$ cat src/rtl/mem_arbiter_pkg.sv
// Shared types and constants for the two-client (dcache/icache) memory arbiter.
// Holds FSM encodings, grant IDs and the default cache-side bus widths.
package mem_arbiter_pkg;

    typedef enum logic [1:0] {
        IDLE = 2'd0,
        BUSY = 2'd1,
        DONE = 2'd2
    } state_t;

    localparam logic GNT_D = 1'b0;
    localparam logic GNT_I = 1'b1;

    localparam int CACHE_DATABITS  = 32;
    localparam int CACHE_ADDRBITS  = 32;
    localparam int CACHE_BURSTBITS = 16;

endpackage

$ cat src/rtl/mem_arbiter.sv
// Round-robin arbiter sharing one burst memory port between dcache and icache.
// A grant holds for a whole burst; the mem side burst length is passed through live.
module mem_arbiter
    import mem_arbiter_pkg::*;
#(
    parameter int DATABITS  = CACHE_DATABITS,
    parameter int ADDRBITS  = CACHE_ADDRBITS,
    parameter int BURSTBITS = CACHE_BURSTBITS
) (
    input  logic                 clk,
    input  logic                 reset,
    input  logic [ADDRBITS-1:0]  d_addr,
    input  logic [DATABITS-1:0]  d_in,
    output logic [DATABITS-1:0]  d_out,
    output logic                 d_valid,
    output logic [BURSTBITS-1:0] d_burstlen,
    input  logic                 d_rdreq,
    input  logic                 d_wrreq,
    output logic                 d_done,
    input  logic [ADDRBITS-1:0]  i_addr,
    input  logic [DATABITS-1:0]  i_in,
    output logic [DATABITS-1:0]  i_out,
    output logic                 i_valid,
    output logic [BURSTBITS-1:0] i_burstlen,
    input  logic                 i_rdreq,
    input  logic                 i_wrreq,
    output logic                 i_done,
    output logic [ADDRBITS-1:0]  mem_addr,
    output logic [DATABITS-1:0]  mem_in,
    input  logic [DATABITS-1:0]  mem_out,
    input  logic                 mem_valid,
    input  logic [BURSTBITS-1:0] mem_burstlen,
    output logic                 mem_rdreq,
    output logic                 mem_wrreq
);

    state_t                 state_reg, state_next;
    logic                   grant_reg, grant_next;
    logic                   write_reg, write_next;
    logic                   last_grant_reg, last_grant_next;
    logic [BURSTBITS-1:0]   count_reg, count_next;

    logic                   pend_d, pend_i, last_beat;
    logic [BURSTBITS-1:0]   last_idx;

    assign pend_d   = d_rdreq | d_wrreq;
    assign pend_i   = i_rdreq | i_wrreq;
    assign last_idx = mem_burstlen - {{(BURSTBITS-1){1'b0}}, 1'b1};
    // A zero burst length is treated as a single-beat burst.
    assign last_beat = (mem_burstlen == '0) || (count_reg == last_idx);

    always_ff @(posedge clk) begin
        if (reset) begin
            state_reg      <= IDLE;
            grant_reg      <= GNT_D;
            write_reg      <= 1'b0;
            last_grant_reg <= GNT_I;
            count_reg      <= '0;
        end else begin
            state_reg      <= state_next;
            grant_reg      <= grant_next;
            write_reg      <= write_next;
            last_grant_reg <= last_grant_next;
            count_reg      <= count_next;
        end
    end

    always_comb begin
        state_next      = state_reg;
        grant_next      = grant_reg;
        write_next      = write_reg;
        last_grant_next = last_grant_reg;
        count_next      = count_reg;
        case (state_reg)
            IDLE: begin
                if (pend_d || pend_i) begin
                    if (pend_d && pend_i)
                        grant_next = ~last_grant_reg;
                    else
                        grant_next = pend_i ? GNT_I : GNT_D;
                    // Write wins when a client asserts both requests.
                    write_next      = (grant_next == GNT_I) ? i_wrreq : d_wrreq;
                    last_grant_next = grant_next;
                    count_next      = '0;
                    state_next      = BUSY;
                end
            end
            BUSY: begin
                if (mem_valid) begin
                    count_next = count_reg + {{(BURSTBITS-1){1'b0}}, 1'b1};
                    if (last_beat)
                        state_next = DONE;
                end
            end
            DONE:    state_next = IDLE;
            default: state_next = IDLE;
        endcase
    end

    always_comb begin
        d_out      = '0;
        d_valid    = 1'b0;
        d_done     = 1'b0;
        i_out      = '0;
        i_valid    = 1'b0;
        i_done     = 1'b0;
        mem_addr   = '0;
        mem_in     = '0;
        mem_rdreq  = 1'b0;
        mem_wrreq  = 1'b0;
        d_burstlen = mem_burstlen;
        i_burstlen = mem_burstlen;
        if (state_reg == BUSY && !reset) begin
            mem_rdreq = ~write_reg;
            mem_wrreq = write_reg;
            if (grant_reg == GNT_I) begin
                mem_addr = i_addr;
                mem_in   = i_in;
                i_out    = mem_out;
                i_valid  = mem_valid;
                i_done   = mem_valid & last_beat;
            end else begin
                mem_addr = d_addr;
                mem_in   = d_in;
                d_out    = mem_out;
                d_valid  = mem_valid;
                d_done   = mem_valid & last_beat;
            end
        end
    end

endmodule

$ cat config.mk
export PLATFORM = ihp-sg13g2
export DESIGN_NAME = mem_arbiter
export DESIGN_NICKNAME = d
export VERILOG_FILES = /design/src/rtl/mem_arbiter_pkg.sv /design/src/rtl/mem_arbiter.sv
export SDC_FILE = /design/constraint.sdc
export NUM_CORES = 1
export LEC_CHECK = 0
export BUFFER_PORTS_ARGS = -buffer_cell sg13g2_buf_2
export CAP_MARGIN = 5
export CORE_MARGIN = 20
export CORE_UTILIZATION = 40
export CTS_CLUSTER_DIAMETER = 80
export DETAILED_ROUTE_END_ITERATION = 6
export PLACE_DENSITY = 0.83
export SETUP_SLACK_MARGIN = 0.02
export SYNTH_ARGS = -nofsm -noshare
export SYNTH_HDL_FRONTEND = slang
export SYNTH_SLANG_ARGS = --single-unit
$ cat constraint.sdc
create_clock -name clk -period 2.09 [get_ports clk]
set_clock_uncertainty 0.15 [all_clocks]
set_input_delay 0.209 -clock clk [delete_from_list [all_inputs] [get_ports clk]]
set_output_delay 0.209 -clock clk [all_outputs]
set_load 0.005 [all_outputs]
$ cat ihp-sg13g2_excerpts/config.mk
# From ihp-sg13g2/config.mk (excerpt)
# The design's config.mk overrides what is set with ?=.
export DONT_USE_CELLS += \
sg13g2_lgcp_1 \
sg13g2_sighold \
sg13g2_slgcp_1 \
sg13g2_dfrbp_2
export IO_PLACER_V ?= Metal2
export IO_PLACER_H ?= Metal3
export MIN_ROUTING_LAYER    ?= Metal2
export MAX_ROUTING_LAYER    ?= Metal5
$ cat ihp-sg13g2_excerpts/tech.lef
# From ihp-sg13g2/lef/sg13g2_tech.lef (excerpt)
LAYER Metal2
  TYPE ROUTING ;
  DIRECTION VERTICAL ;
  PITCH 0.48 ;
  WIDTH 0.20 ;
END Metal2
LAYER Metal3
  TYPE ROUTING ;
  DIRECTION HORIZONTAL ;
  PITCH 0.42 ;
  WIDTH 0.20 ;
END Metal3
LAYER Metal4
  TYPE ROUTING ;
  DIRECTION VERTICAL ;
  PITCH 0.48 ;
  WIDTH 0.20 ;
END Metal4
LAYER Metal5
  TYPE ROUTING ;
  DIRECTION HORIZONTAL ;
  PITCH 0.42 ;
  WIDTH 0.20 ;
END Metal5
# From ihp-sg13g2/lef/sg13g2_stdcell.lef (excerpt)
SITE CoreSite
  CLASS CORE ;
  SIZE 0.48 BY 3.78 ;
END CoreSite
$ cat ihp-sg13g2_excerpts/setRC.tcl
# From ihp-sg13g2/setRC.tcl (excerpt)
# Resistance in kohm and capacitance in pF, per um of wire. Final timing uses extracted values instead.
set_layer_rc -layer Metal2 -resistance 2.53519E-03 -capacitance 1.69121E-04
set_layer_rc -layer Metal3 -resistance 1.54329E-03 -capacitance 1.82832E-04
set_layer_rc -layer Metal4 -resistance 6.31424E-04 -capacitance 1.66454E-04
set_layer_rc -layer Metal5 -resistance 6.84051E-04 -capacitance 8.57431E-05
set_wire_rc -signal -resistance 2.07259E-03 -capacitance 1.73072E-04
set_wire_rc -clock -resistance 2.48603E-03 -capacitance 1.44812E-04
$ cat ihp-sg13g2_excerpts/cells.lib
/* Excerpt of the cell library that the flow read, with its values unchanged. Cells: for some kinds
   of gate, the type with the most instances after synthesis of run 1. It also covers part of the
   worst setup path after synthesis of run 1. Delay tables are given for some arcs of that path, cut
   to the rows and columns near its slews and loads. Where several tables fit an arc's edges, the
   slowest sets its delay; tables that set no delay on this path are left out. The other tables are
   samples, cut to their first index points. Other cells, attributes and tables are omitted. */
/* ihp-sg13g2/lib/sg13g2_stdcell_typ_1p20V_25C.lib */
library (sg13g2_stdcell_typ_1p20V_25C) {
  delay_model : table_lookup;
  capacitive_load_unit (1,pf);
  leakage_power_unit : "1pW";
  time_unit : "1ns";
  voltage_unit : "1V";
  nom_temperature : 25;
  nom_voltage : 1.2;
  operating_conditions (sg13g2_stdcell_typ_1p20V_25C) {
    process : 1;
    temperature : 25;
    voltage : 1.2;
  }
  power_lut_template (POWER_7x7ds1) {
    variable_1 : input_transition_time;
    variable_2 : total_output_net_capacitance;
  }
  lu_table_template (TIMING_DELAY_7x7ds1) {
    variable_1 : input_net_transition;
    variable_2 : total_output_net_capacitance;
  }
  cell (sg13g2_a21oi_1) {
    area : 9.072;
    cell_leakage_power : 114.477;
    pin (Y) {
      direction : "output";
      function : "!((A1*A2)+B1)";
      max_capacitance : 0.3;
      timing () {
        related_pin : "A2";
        timing_sense : negative_unate;
        timing_type : combinational;
        cell_rise (TIMING_DELAY_7x7ds1) {
          index_1 ("0.0966, 0.174");
          index_2 ("0.001, 0.0234");
          values ( \
            "0.0831245, 0.219637", \
            "0.100136, 0.247476" \
          );
        }
      }
      internal_power () {
        related_pin : "B1";
        rise_power (POWER_7x7ds1) {
          index_1 ("0.0186, 0.0966, 0.174");
          index_2 ("0.001, 0.0234");
          values ( \
            "0.00220478, 0.00264468", \
            "0.00214634, 0.00240001", \
            "0.00229774, 0.00232475" \
          );
        }
      }
    }
    pin (A1) {
      direction : "input";
      capacitance : 0.00301392;
    }
    pin (A2) {
      direction : "input";
      capacitance : 0.00304949;
    }
    pin (B1) {
      direction : "input";
      capacitance : 0.00287829;
    }
  }
  cell (sg13g2_and2_1) {
    area : 9.072;
    cell_leakage_power : 137.61;
    pin (X) {
      direction : "output";
      function : "(A*B)";
      max_capacitance : 0.3;
    }
    pin (A) {
      direction : "input";
      capacitance : 0.00254256;
    }
    pin (B) {
      direction : "input";
      capacitance : 0.00253612;
    }
  }
  cell (sg13g2_buf_1) {
    area : 7.2576;
    cell_leakage_power : 110.317;
    pin (X) {
      direction : "output";
      function : "A";
      max_capacitance : 0.3;
    }
    pin (A) {
      direction : "input";
      capacitance : 0.00226339;
    }
  }
  cell (sg13g2_buf_2) {
    area : 9.072;
    pin (X) {
      direction : "output";
      function : "A";
      max_capacitance : 0.6;
      timing () {
        related_pin : "A";
        timing_sense : positive_unate;
        timing_type : combinational;
        cell_fall (TIMING_DELAY_7x7ds1) {
          index_1 ("0.0186, 0.0966");
          index_2 ("0.001, 0.0468");
          values ( \
            "0.0610477, 0.122568", \
            "0.0973287, 0.160149" \
          );
        }
      }
    }
    pin (A) {
      direction : "input";
      capacitance : 0.00261926;
    }
  }
  cell (sg13g2_mux2_1) {
    area : 18.144;
    pin (X) {
      direction : "output";
      function : "(!S*A0)+(S*A1)";
      max_capacitance : 0.3;
      timing () {
        related_pin : "S";
        timing_sense : negative_unate;
        timing_type : combinational;
        when : "(A0 * !A1)";
        cell_fall (TIMING_DELAY_7x7ds1) {
          index_1 ("0.0966, 0.174");
          index_2 ("0.001, 0.0234, 0.039");
          values ( \
            "0.171992, 0.237997, 0.274246", \
            "0.193266, 0.259153, 0.295551" \
          );
        }
      }
    }
    pin (A0) {
      direction : "input";
      capacitance : 0.00278055;
    }
    pin (A1) {
      direction : "input";
      capacitance : 0.00288461;
    }
    pin (S) {
      direction : "input";
      capacitance : 0.00505031;
    }
  }
  cell (sg13g2_nor2_1) {
    area : 7.2576;
    cell_leakage_power : 82.9235;
    pin (Y) {
      direction : "output";
      function : "!(A+B)";
      max_capacitance : 0.3;
      internal_power () {
        related_pin : "B";
        rise_power (POWER_7x7ds1) {
          index_1 ("0.0186, 0.0966, 0.174");
          index_2 ("0.001, 0.0234, 0.039");
          values ( \
            "0.00214703, 0.00254861, 0.00255102", \
            "0.00206685, 0.00230515, 0.00233929", \
            "0.00221496, 0.00228389, 0.00230219" \
          );
        }
      }
    }
    pin (A) {
      direction : "input";
      capacitance : 0.00304068;
    }
    pin (B) {
      direction : "input";
      capacitance : 0.00291906;
    }
  }
  cell (sg13g2_nor4_1) {
    area : 10.8864;
    pin (Y) {
      direction : "output";
      function : "!(A+B+C+D)";
      max_capacitance : 0.3;
      timing () {
        related_pin : "B";
        timing_sense : negative_unate;
        timing_type : combinational;
        cell_rise (TIMING_DELAY_7x7ds1) {
          index_1 ("0.0186, 0.0966, 0.174");
          index_2 ("0.001, 0.0234");
          values ( \
            "0.110973, 0.377816", \
            "0.136035, 0.404107", \
            "0.152795, 0.425111" \
          );
        }
      }
    }
    pin (A) {
      direction : "input";
      capacitance : 0.00298675;
    }
    pin (B) {
      direction : "input";
      capacitance : 0.003003;
    }
    pin (C) {
      direction : "input";
      capacitance : 0.00297233;
    }
    pin (D) {
      direction : "input";
      capacitance : 0.00283259;
    }
  }
}
Yosys cells after proc, flatten, opt, wreduce, memory -nomap -nowiden
Index checks and enable logic that the tools add are counted.
{ "totals": {"out_inout_bits": 166, "input_bits": 183, "reg_bits": 21, "wordCells": 58} }
{ "classes": {"muxes": 30, "reduce_logical": 11, "bitwise_logic": 5, "n_addsub": 2, "eq_ne": 5} }
{ "op_table": {"columns": ["cell", "n"], "rows": [
  ["32-bit 2-to-1 mux", 8],
  ["16-bit 2-to-1 mux", 2],
  ["16-bit one-hot mux with 2 select lines", 1],
  ["16-bit by 1-bit adder with 16-bit output (second input constant)", 1],
  ["16-bit equality test", 1],
  ["16-bit zero test", 1],
  ["16-bit by 1-bit subtractor with 16-bit output (second input constant)", 1],
  ["1-bit 2-to-1 mux", 15],
  ["2-bit 2-to-1 mux", 3],
  ["2-bit inequality test (second input constant)", 3],
  ["3-bit AND reduction", 2],
  ["2-bit one-hot mux with 2 select lines", 1],
  ["2-bit by 1-bit equality test with 1-bit output (second input constant)", 1],
  ["1-bit logical AND", 2],
  ["2-bit zero test", 1],
  ["1-bit logical OR", 2],
  ["1-bit NOT", 2],
  ["1-bit OR", 2],
  ["2-bit AND reduction", 1],
  ["2-bit nonzero test", 1],
  ["1-bit AND", 1],
  ["1-bit zero test", 1]
]} }

Logic depth before layout (Yosys ltp)
Gate-level depths: netlist of run 1.
{ "logic_depth": {"ltp_word": 6, "ltp_mapped": 8, "ltp_nobuf": 6} }

Least setup slack after synthesis of run 1
Ideal clock, no wire load.
{ "synth_path": {"path_kind": "input -> output", "start": "input mem_burstlen[4]", "end": "output d_done", "n_path_buf": 2, "setup_slack_ps": 353, "required_time_ps": 1731, "path_stages": 8, "arrival_ps": 1378, "path_cell_list": "buf_8 > or4_1 > buf_2 > nor4_1 > mux2_1 > nor4_1 > nand4_1 > a21oi_1"} }
{ "synth_via": {"elab_chain_cells": 6, "word_cells_on_any_way": 7, "cone_classes": "1 x add/sub; 1 x eq/ne; 2 x mux; 1 x bitwise; 2 x reduce/logical"} }
{ "synth_lines": {"columns": ["element", "line_no", "text"], "rows": [
  ["from (decl)", "mem_arbiter.sv:32", "input logic [BURSTBITS-1:0] mem_burstlen,"],
  ["16-bit by 1-bit subtractor with 16-bit output", "mem_arbiter.sv:48", "assign last_idx = mem_burstlen - {{(BURSTBITS-1){1'b0}}, 1'b1};"],
  ["16-bit equality test", "mem_arbiter.sv:50", "assign last_beat = (mem_burstlen == '0) || (count_reg == last_idx);"],
  ["1-bit logical OR *", "mem_arbiter.sv:50", null],
  ["1-bit AND *", "mem_arbiter.sv:127", "d_done = mem_valid & last_beat;"],
  ["1-bit 2-to-1 mux *", "mem_arbiter.sv:116", "if (grant_reg == GNT_I) begin"],
  ["1-bit 2-to-1 mux *", "mem_arbiter.sv:113", "if (state_reg == BUSY && !reset) begin"],
  ["to (decl)", "mem_arbiter.sv:19", "output logic d_done,"]
]} }
Every way passes the cells marked *; elsewhere a longest branch is shown, timed or not.

Final worst setup path of run 1
{ "layout_path": {"start": "input mem_burstlen[3]", "end": "output d_done"} }
Same word-level chain as after synthesis.

Use of the excerpt's cells after synthesis of run 1
{ "synth_cells_by_type": {"columns": ["cell", "n", "area_um2"], "rows": [
  ["nor2_1", 89, 645.9],
  ["a21oi_1", 77, 698.5],
  ["and2_1", 71, 644.1],
  ["buf_1", 70, 508.0],
  ["nor4_1", 7, 76.2],
  ["mux2_1", 1, 18.1],
  ["buf_2", 1, 9.1],
  ["types not in the excerpt (27)", 220, 3093.4],
  ["all cells", 536, 5693.5]
]} }

Worst setup path after synthesis of run 1, arc by arc
Ideal clock, no wire load.
{ "synth_launch": {"path_kind": "input -> output", "port_arrival_ns": 0.2090} }
{ "synth_arcs": {"columns": ["cell", "pins", "edge_in_out", "in_slew_ns", "load_cap_pF", "cell_delay_ns", "t_out_ns"], "rows": [
  ["buf_8", "A -> X", "fall -> fall", 0.0000, 0.0246, 0.0625, 0.2715],
  ["or4_1", "A -> X", "fall -> fall", 0.0242, 0.0026, 0.1943, 0.4658],
  ["buf_2", "A -> X", "fall -> fall", 0.0407, 0.0203, 0.0974, 0.5632],
  ["nor4_1", "C -> Y", "fall -> rise", 0.0442, 0.0051, 0.1544, 0.7176],
  ["mux2_1", "S -> X", "rise -> fall", 0.1487, 0.0030, 0.1922, 0.9099],
  ["nor4_1", "B -> Y", "fall -> rise", 0.0360, 0.0031, 0.1419, 1.0518],
  ["nand4_1", "D -> Y", "rise -> fall", 0.1175, 0.0117, 0.2012, 1.2529],
  ["a21oi_1", "A2 -> Y", "fall -> rise", 0.1666, 0.0050, 0.1246, 1.3776]
]} }
{ "synth_path_end": {"arrival_ns": 1.3776, "required_time_ns": 1.7310, "setup_slack_ns": 0.3534} }

==> results of run 1 <==
## cells in the final DEF (no fill, tap or decap)
| master | n |
|---|---|
| a21o_1 | 1 |
| nor2b_1 | 73 |
| a21oi_2 | 2 |
| tiehi | 21 |
| and2_1 | 71 |
| nand2b_1 | 5 |
| inv_1 | 15 |
| o21ai_1 | 9 |
| nand2_1 | 13 |
| mux2_1 | 1 |
| and4_1 | 1 |
| nor4_1 | 3 |
| nand4_1 | 8 |
| buf_1 | 49 |
| or2_1 | 6 |
| or2_2 | 1 |
| nand3b_1 | 2 |
| a21oi_1 | 75 |
| buf_4 | 6 |
| and3_1 | 2 |
| mux2_2 | 1 |
| or4_2 | 1 |
| or3_2 | 1 |
| nor3_1 | 11 |
| xnor2_1 | 15 |
| nand3_1 | 6 |
| buf_2 | 353 |
| a221oi_1 | 4 |
| nor2_1 | 89 |
| a22oi_1 | 3 |
| xor2_1 | 11 |
| nor4_2 | 7 |
| dfrbpq_1 | 21 |
| or4_1 | 6 |
## per-layer routing
metal	global-route usage [%]	vias up	share of wire, %
Metal4	1.55	4	6.5
Metal2	35.2	2389	52
Metal1	-	2421	-
Metal3	20.0	199	42
Metal5	0.110	-	0.23
## cells by family after synthesis
| logic type | count (synthesis) |
|---|---|
| xor+xnor | 26 |
| compound gates | 94 |
| mux | 2 |
| buf+inv | 86 |
| flops | 21 |
| simple gates | 306 |
| other cells | 1 |
## metrics by stage
stage | area, µm² | TNS, ns | utilization [%]
6_report | 8980 | 0 | 66.6
5_1_grt | 8980 | 0 | 66.6
4_1_cts | 8910 | 0 | 66.0
3_5_place_dp | 8780 | -0.0674 | 65.1
3_3_place_gp | 8780 | 0 | 65.1
2_1_floorplan | 5840 | 0 | -
## worst paths after layout
check	endpoint	slack, ns	from	depth (start not counted)
hold reg to reg	count_reg[15]	0.18	count_reg[15]	2
setup reg to reg	state_reg[0]	0.39	count_reg[8]	8
hold / removal	write_reg	0.04	reset	2
setup / recovery	d_done	0.06	mem_burstlen[3]	9
## worst max-delay path, cell delays in order
cell	delay (ns)
buf_2	0.09
or4_2	0.32
buf_1	0.11
or4_1	0.22
a221oi_1	0.15
nand4_1	0.23
buf_2	0.16
a21oi_2	0.08
buf_2	0.10
## layout make-up
| class | instances | share of cell area (%) |
|---|---|---|
| multi-input cells | 428 | 45.4 |
| inverters | 12 | 0.727 |
| flip-flops and latches | 21 | 11.4 |
| tie cells | 21 | 1.70 |
| clock buffers | 5 | 0.808 |
| repair buffers | 403 | 39.8 |
| clock inverters | 3 | 0.182 |
## report_power, final
group | switching (µW) | internal, µW | total, µW
logic | 395 | 355 | 751
registers | 11.1 | 562 | 573
clock network | 87.4 | 92.3 | 180
## timing repair
| action | 4_1_cts | 5_1_grt |
|---|---|---|
| setup endpoints to repair | 2 | 2 |
| setup buffers | 1 | 6 |
| pin swaps | 2 | 7 |
| resized for setup | 4 | 4 |
==> results by group, run 1 <==
Synth
  – Seq/Total Area, Yosys: 18.1%
  – Post-synthesis mux area share: 0.669%
  – Avg Synthesized Cell Area: 10.6 µm²
  – Dominant cells by area after synthesis: dfrbpq_1 (18%), a21oi_1 (12%), nor2b_1 (12%)
  – Mapped Cells: 536
  – Cell Area, Synth: 5690 µm²
  – Dominant cell type by area after synthesis: dfrbpq_1
  – Top_reg_cell synth: dfrbpq_1
  – Share of the synthesized area in the top cell type: 18.1%
  – Yosys cell types: 34
  – Top cells by count, synth: nor2_1 (89), a21oi_1 (77), nor2b_1 (73)
  – Largest family of logic cells by synthesized area: simple AND/OR/NAND/NOR gates
  – Post-synthesis xor/xnor area fraction: 6.63%
  – Compound-cell area share of the yosys netlist: 15.5%
  – FF+latch count, synth: 21
  – Most common cell in the netlist: nor2_1
  – Simple logic cell fraction of the synthesized area: 47.8%
  – Synth warnings: 1

Critical path
  – CP Capture Type: output port
  – CP arrival: 1.67 ns
  – Setup Crit Path Kind: in -> out
  – Crit path launch type: primary input
  – Max Fanout on Critical Path: 6
  – Endpoint required time on the critical path: 1.73 ns

CTS
  – CTS tree: built
  – Clock Path Buffers: 2
  – Worst skew pair latency: 0.19 ns
  – CTS clk-pin slew, worst paths: 0.04 ns
  – CTS Buf Count: 5
  – Clock sink total: 21
  – CTS Hold Bufs: 0
  – Clk root buf: buf_4
  – CTS H-tree depth: 2

Drt
  – Via count: 5013
  – Metal4 wire len: 1790 µm
  – Drt pass-1 iters: 4
  – DRT iter0 DRCs: 330
  – Detail Route Antenna Nets: 0
  – Residual DRC: 0
  – Via density per instance: 5.61
  – WL final: 27400 µm
  – WL Metal3: 11400 µm
  – Wl on Metal2: 14200 µm
  – Post-DR wirelength/cell: 30.7 µm

Timing
  – Worst Tran Pin Value: 0.372 ns
  – RSZ-0062 raised after global routing: false
  – Max-fanout violation count: 0
  – Fmax: 494 MHz
  – # setup viols final: 0
  – Tcrit/Tclk final: 96.9%
  – Worst setup slack after layout: 0.0646 ns
  – Minimum clock period: 2.03 ns
  – Slew Limit Fails: 0
  – Slew HR: 85.2%
  – Hold Violations, Final: 0
  – Hold_ws: 0.0379 ns

Final layout
  – Area taken by multi-input logic gates: 4080 µm²
  – Fill cells: 755
  – Max reg flops: 16
  – N_diodes: 0
  – Fin nets: 1075
  – Share of cells above drive strength 1: 41.7%
  – Area delta synth->final: 57.8%
  – Sequential cell area: 1030 µm²
  – Non-filler cells, final: 893

Die
  – Site row count: 30
  – Initial core utilization: 42.2%
  – Die Wd: 159 µm
  – Well-Tap Cells: 0
  – Die Ht: 159 µm
  – Core Footprint: 13500 µm²
  – # IOs: 349
  – Total die area: 25400 µm²

Global routing
  – First-pass GRT wire length: 37800 µm
  – GRT Total Usage: 13.7%
  – Vias in the first global route: 4561
  – Total grt overflow: 0
  – Initial antenna violation count: 0
  – Pin count of the biggest net entering global routing: 9

Power and ir drop
  – Final Power: 1500 µW
  – Max VDD drop: 2.21 mV
  – Lkg Pwr: 0.337 µW
  – Power per cell area: 167 nW/µm²

Place
  – Final GP Congestion: 0.814
  – Dpl cells: 878
  – Port buffer count: 348
  – Post-Place Setup Slack: -0.0427 ns
  – HPWL Detailed: 24800 µm

Worst hold path
  – Min-Delay Path Class: in -> reg

Status
  – Status: complete, no violations

Flow run
  – # Max-Cap Violations: 0
Note: power is estimated with default switching activity, not from simulation.
==> run 2: changes to the inputs <==
--- a/config.mk
+++ b/config.mk
@@ -11,6 +11,7 @@
 export CORE_UTILIZATION = 40
 export CTS_CLUSTER_DIAMETER = 80
 export DETAILED_ROUTE_END_ITERATION = 6
+export GPL_TIMING_DRIVEN = 0
 export PLACE_DENSITY = 0.83
 export SETUP_SLACK_MARGIN = 0.02
 export SYNTH_ARGS = -nofsm -noshare
==> constraint.sdc (replaced) <==
create_clock -name clk -period 2.2 [get_ports clk]
set_clock_uncertainty 0.15 [all_clocks]
set_input_delay 0.22 -clock clk [delete_from_list [all_inputs] [get_ports clk]]
set_output_delay 0.22 -clock clk [all_outputs]
set_load 0.005 [all_outputs]
==> results by group, run 2 (synthesis results as in run 1) <==
Final layout
  – Max reg flops: 16
  – Most common library cell in the layout ignoring fill and taps: buf_2
  – Area delta synth->final: 63.3%
  – Share of cells above drive strength 1: 38.6%
  – N_diodes: 0
  – Fill cells: 719
  – Most frequent cells in the layout: buf_2 (347), buf_1 (100), nor2_1 (89)
  – Final instance area: 9300 µm²
  – Fin nets: 1123

Die
  – Die Wd: 159 µm
  – Well-Tap Cells: 0
  – Site row count: 30
  – Core Footprint: 13500 µm²
  – Total die area: 25400 µm²
  – # IOs: 349
  – Initial core utilization: 42.2%
  – Die Ht: 159 µm

Critical path
  – CP Capture Type: output port
  – RR Endpoint: count_reg[15]
  – Max Fanout on Critical Path: 8
  – Setup Crit Path Kind: in -> out
  – Reg2Reg Setup Slack: 0.62 ns
  – Crit path launch type: primary input
  – Critical path endpoint: i_done
  – FF-to-FF Start: count_reg[2]
  – Endpoint required time on the critical path: 1.83 ns
  – Beginning of the critical path: mem_burstlen[1]
  – CP arrival: 1.70 ns
  – R2R cell count: 7

Global routing
  – Total grt overflow: 0
  – GRT Total Usage: 14.4%
  – First-pass GRT wire length: 40000 µm
  – Initial antenna violation count: 0
  – Vias in the first global route: 4835
  – Pin count of the biggest net entering global routing: 9

Timing
  – Slew Limit Fails: 0
  – Worst Tran Pin Value: 0.260 ns
  – Max-fanout violation count: 0
  – Setup TNS: 0 ns
  – Minimum clock period: 2.07 ns
  – # setup viols final: 0
  – Tcrit/Tclk final: 94.2%
  – Slew HR: 89.6%
  – Hold Violations, Final: 0
  – Hold_ws: 0.122 ns
  – RSZ-0062 raised after global routing: false
  – Fmax: 483 MHz

CTS
  – CTS H-tree depth: 2
  – Worst skew pair latency: 0.19 ns
  – CTS clk-pin slew, worst paths: 0.04 ns
  – CTS tree: built
  – Post-CTS sizing: 0
  – CTS Buf Count: 5
  – Clock sink total: 21
  – Clk root buf: buf_4
  – Clock Path Buffers: 2

Drt
  – WL Metal3: 11800 µm
  – Residual DRC: 0
  – Drt pass-1 iters: 5
  – WL final: 28400 µm
  – Detail Route Antenna Nets: 0
  – DRT iter0 DRCs: 363
  – Via density per instance: 5.60
  – Post-DR wirelength/cell: 30.2 µm
  – Metal4 wire len: 2390 µm
  – Uppermost routed layer: Metal5
  – Via count: 5270
  – Wl on Metal2: 14000 µm

Place
  – Final GP Congestion: 0.823
  – HPWL Detailed: 25800 µm
  – Port buffer count: 346
  – Placed instance area: 9200 µm²

Worst hold path
  – Min-Delay Path Class: in -> reg

Flow run
  – # Max-Cap Violations: 0

Power and ir drop
  – Power per cell area: 158 nW/µm²
  – Final Power: 1470 µW
  – Max VDD drop: 4.17 mV
  – Lkg Pwr: 0.328 µW

Status
  – Status: complete, no violations
run 2: cell count changes in the layout (fill, tap and decap cells not counted), moves of 2 or more:
cell     before  now
a21oi_2       2    0
nor4_1        3    7
buf_1        49  100
nor4_2        7    3
buf_2       353  347
a21oi_1      75   77
buf_4         6    8
run 2: final cells by class:
| class | instances | area, µm² | share of cell area (%) |
|---|---|---|---|
| tie | 21 | 152 | 1.64 |
| clock inverter | 3 | 16.3 | 0.176 |
| buffer | 74 | 570 | 6.13 |
| timing repair buffer | 377 | 3370 | 36.3 |
| sequential | 21 | 1030 | 11.1 |
| multi-input combinational | 428 | 4020 | 43.3 |
| clock buffer | 5 | 72.6 | 0.780 |
| inverter | 12 | 65.3 | 0.702 |
run 2: routing by layer:
metal	up-vias	track usage (%)
Metal3	321	21.1
Metal5	-	0.289
Metal4	10	1.85
Metal1	2519	-
Metal2	2420	36.6
run 2: per-stage QoR:
step	worst slack, ns	cells	utilization, %
floorplan	0.441	556	-
global placement	0.0650	902	66.5
detailed placement	0.0286	932	68.1
CTS	0.0245	940	68.8
global route	0.0397	941	68.9
finish	0.128	941	68.9
run 2: timing repair:
action                                  in CTS  in global routing
setup buffers                                0                  1
hold buffers                                 0                  0
endpoints found under the setup margin       1                  2
pin swaps                                    1                  1
run 2: worst min-delay path by stage:
stage                          endpoint       from  slack [ns]  cells past startpoint
after global routing      count_reg[10]      reset        0.12                      3
final                     count_reg[10]      reset        0.12                      3
after detailed placement      write_reg  write_reg        0.17                      2
after floorplan               write_reg  write_reg        0.14                      2
after global placement        write_reg  write_reg        0.16                      2
after CTS                 count_reg[10]      reset        0.11                      3
run 2: critical path, cell delays in order:
cell,delay [ns]
buf_2,0.10
nor4_2,0.27
nand4_1,0.26
xor2_1,0.15
a221oi_1,0.21
nand4_1,0.15
buf_4,0.12
a21oi_1,0.09
buf_2,0.11
run 2: report_power, final:
group | internal (µW) | switching [µW] | total (µW)
clock | 87.9 | 89.3 | 177
combinational | 358 | 397 | 755
sequential | 533 | 7.34 | 541
==> run 3: changes to the inputs <==
==> constraint.sdc (replaced) <==
create_clock -name clk -period 1.95 [get_ports clk]
set_clock_uncertainty 0.15 [all_clocks]
set_input_delay 0.195 -clock clk [delete_from_list [all_inputs] [get_ports clk]]
set_output_delay 0.195 -clock clk [all_outputs]
set_load 0.005 [all_outputs]
==> results by group, run 3 (synthesis results as in run 1) <==
Critical path
  – Worst path top cell family by delay: simple AND/OR/NAND/NOR gates
  – CP arrival: 1.54 ns
  – Endpoint required time on the critical path: 1.60 ns
  – Crit path launch type: primary input
  – Setup Crit Path Kind: in -> out
  – Sum of buffers and inverters on the critical path: 4
  – Crit-path cells: buf_4, or4_1, buf_8, xnor2_1, or4_1, a221oi_1, nand4_1, buf_4, a21oi_2, buf_2
  – CP peak stage delay: 0.23 ns
  – CP Capture Type: output port
  – Max Fanout on Critical Path: 6
  – Slowest cell on crit path: or4_1

Drt
  – Residual DRC: 0
  – DRT iter0 DRCs: 399
  – Via count: 5319
  – Drt pass-1 iters: 5
  – Via density per instance: 5.60
  – Detail Route Antenna Nets: 0
  – Post-DR wirelength/cell: 30.4 µm
  – WL final: 28900 µm

Power and ir drop
  – Register share of total power: 36.2%
  – Power per cell area: 176 nW/µm²
  – Clock share of power: 11.9%
  – Psw: 561 µW
  – Lkg Pwr: 0.317 µW
  – Logic pwr share: 51.9%
  – Max VDD drop: 2.32 mV
  – Final Power: 1690 µW
  – Int Power: 1120 µW
  – Sw Ratio: 33.3%

Timing
  – Fmax: 529 MHz
  – Worst setup slack after layout: 0.0612 ns
  – Tcrit/Tclk final: 96.9%
  – Minimum clock period: 1.89 ns
  – # setup viols final: 0
  – Worst Tran Pin Value: 0.248 ns
  – Slew Limit Fails: 0
  – Hold Violations, Final: 0
  – Slew HR: 90.1%
  – Hold_ws: 0.106 ns
  – Max-fanout violation count: 0

CTS
  – CTS Hold Bufs: 0
  – CTS Buf Count: 5
  – Clock Path Buffers: 2
  – CTS clk-pin slew, worst paths: 0.04 ns
  – Clk root buf: buf_4
  – Worst skew pair latency: 0.19 ns
  – CTS tree: built
  – Clock sink total: 21
  – CTS H-tree depth: 2

Place
  – Port buffer count: 346
  – HPWL Detailed: 25800 µm
  – Final GP Congestion: 0.823
  – Dpl cells: 932
  – Post-Place Setup Slack: -0.171 ns

Global routing
  – Vias in the first global route: 4845
  – Pin count of the biggest net entering global routing: 9
  – Initial antenna violation count: 0
  – GRT Total Usage: 14.4%
  – First-pass GRT wire length: 40000 µm
  – Total grt overflow: 0

Die
  – Die Wd: 159 µm
  – Total die area: 25400 µm²
  – Site row count: 30
  – # IOs: 349
  – Initial core utilization: 42.2%
  – Well-Tap Cells: 0
  – Die Ht: 159 µm
  – Core Footprint: 13500 µm²

Final layout
  – Most common library cell in the layout ignoring fill and taps: buf_2
  – Fill cells: 699
  – Area taken by multi-input logic gates: 4080 µm²
  – N_diodes: 0
  – Non-filler cells, final: 950
  – Fin nets: 1132
  – Max reg flops: 16
  – Final Core Density: 71.0%
  – Most frequent cells in the layout: buf_2 (348), buf_1 (100), nor2_1 (89)
  – Area delta synth->final: 68.4%
  – Sequential cell area: 1030 µm²
  – Share of cells above drive strength 1: 40.1%

Flow run
  – # Max-Cap Violations: 0

Worst hold path
  – Min-Delay Path Class: in -> reg

Status
  – Status: complete, no violations
run 3: through the flow:
| stage | setup TNS (ns) | instance area (µm²) |
|---|---|---|
| 2_1_floorplan | 0 | 5840 |
| 3_3_place_gp | -0.270 | 8980 |
| 3_5_place_dp | -0.333 | 9200 |
| 4_1_cts | 0 | 9330 |
| 5_1_grt | -0.00156 | 9590 |
| 6_report | 0 | 9590 |
run 3: final timing paths:
| kind | from | endpoint | depth (start not counted) | slack, ns |
|---|---|---|---|---|
| worst min register to register | write_reg | write_reg | 2 | 0.19 |
| worst min-delay path | reset | count_reg[10] | 3 | 0.11 |
| worst max register to register | count_reg[2] | count_reg[15] | 7 | 0.36 |
| worst max-delay path | mem_burstlen[6] | i_done | 10 | 0.06 |
run 3: repair_timing:
item,CTS,global route
setup buffers,2,8
pin swaps,3,10
hold endpoints to repair,0,0
endpoints found under the setup margin,2,71
resized for setup,2,31
run 3: cell type report:
type | count | share of cell area (%)
buffer | 74 | 6.42
clock inverter | 3 | 0.170
tie | 21 | 1.59
multi-input combinational | 428 | 42.6
sequential | 21 | 10.8
inverter | 12 | 0.681
clock buffer | 5 | 0.757
timing repair buffer | 386 | 37.0
run 3: routing by layer:
| layer | part of all wire, % | routed length [µm] | GRT usage (%) |
|---|---|---|---|
| Metal2 | 49 | 14200 | 36.6 |
| Metal3 | 42 | 12100 | 21.1 |
| Metal4 | 8.5 | 2460 | 1.85 |
| Metal5 | 0.51 | 148 | 0.289 |
run 3: worst reg2reg max path, stage delays in order (launching register included):
cell and delay, ns:
dfrbpq_1 0.17, buf_1 0.15, nand4_1 0.20, nor4_2 0.28, nand4_1 0.25, nor2_1 0.11, xnor2_1 0.11, nor2_1 0.05
run 3: power groups by stage:
stage | Combinational (µW) | Sequential (µW) | Clock [µW]
6_report | 874 | 610 | 201
5_1_grt | 948 | 611 | 221
4_1_cts | 842 | 610 | 206
3_5_place_dp | 838 | 618 | 0
3_3_place_gp | 778 | 617 | 0
2_1_floorplan | 377 | 615 | 0
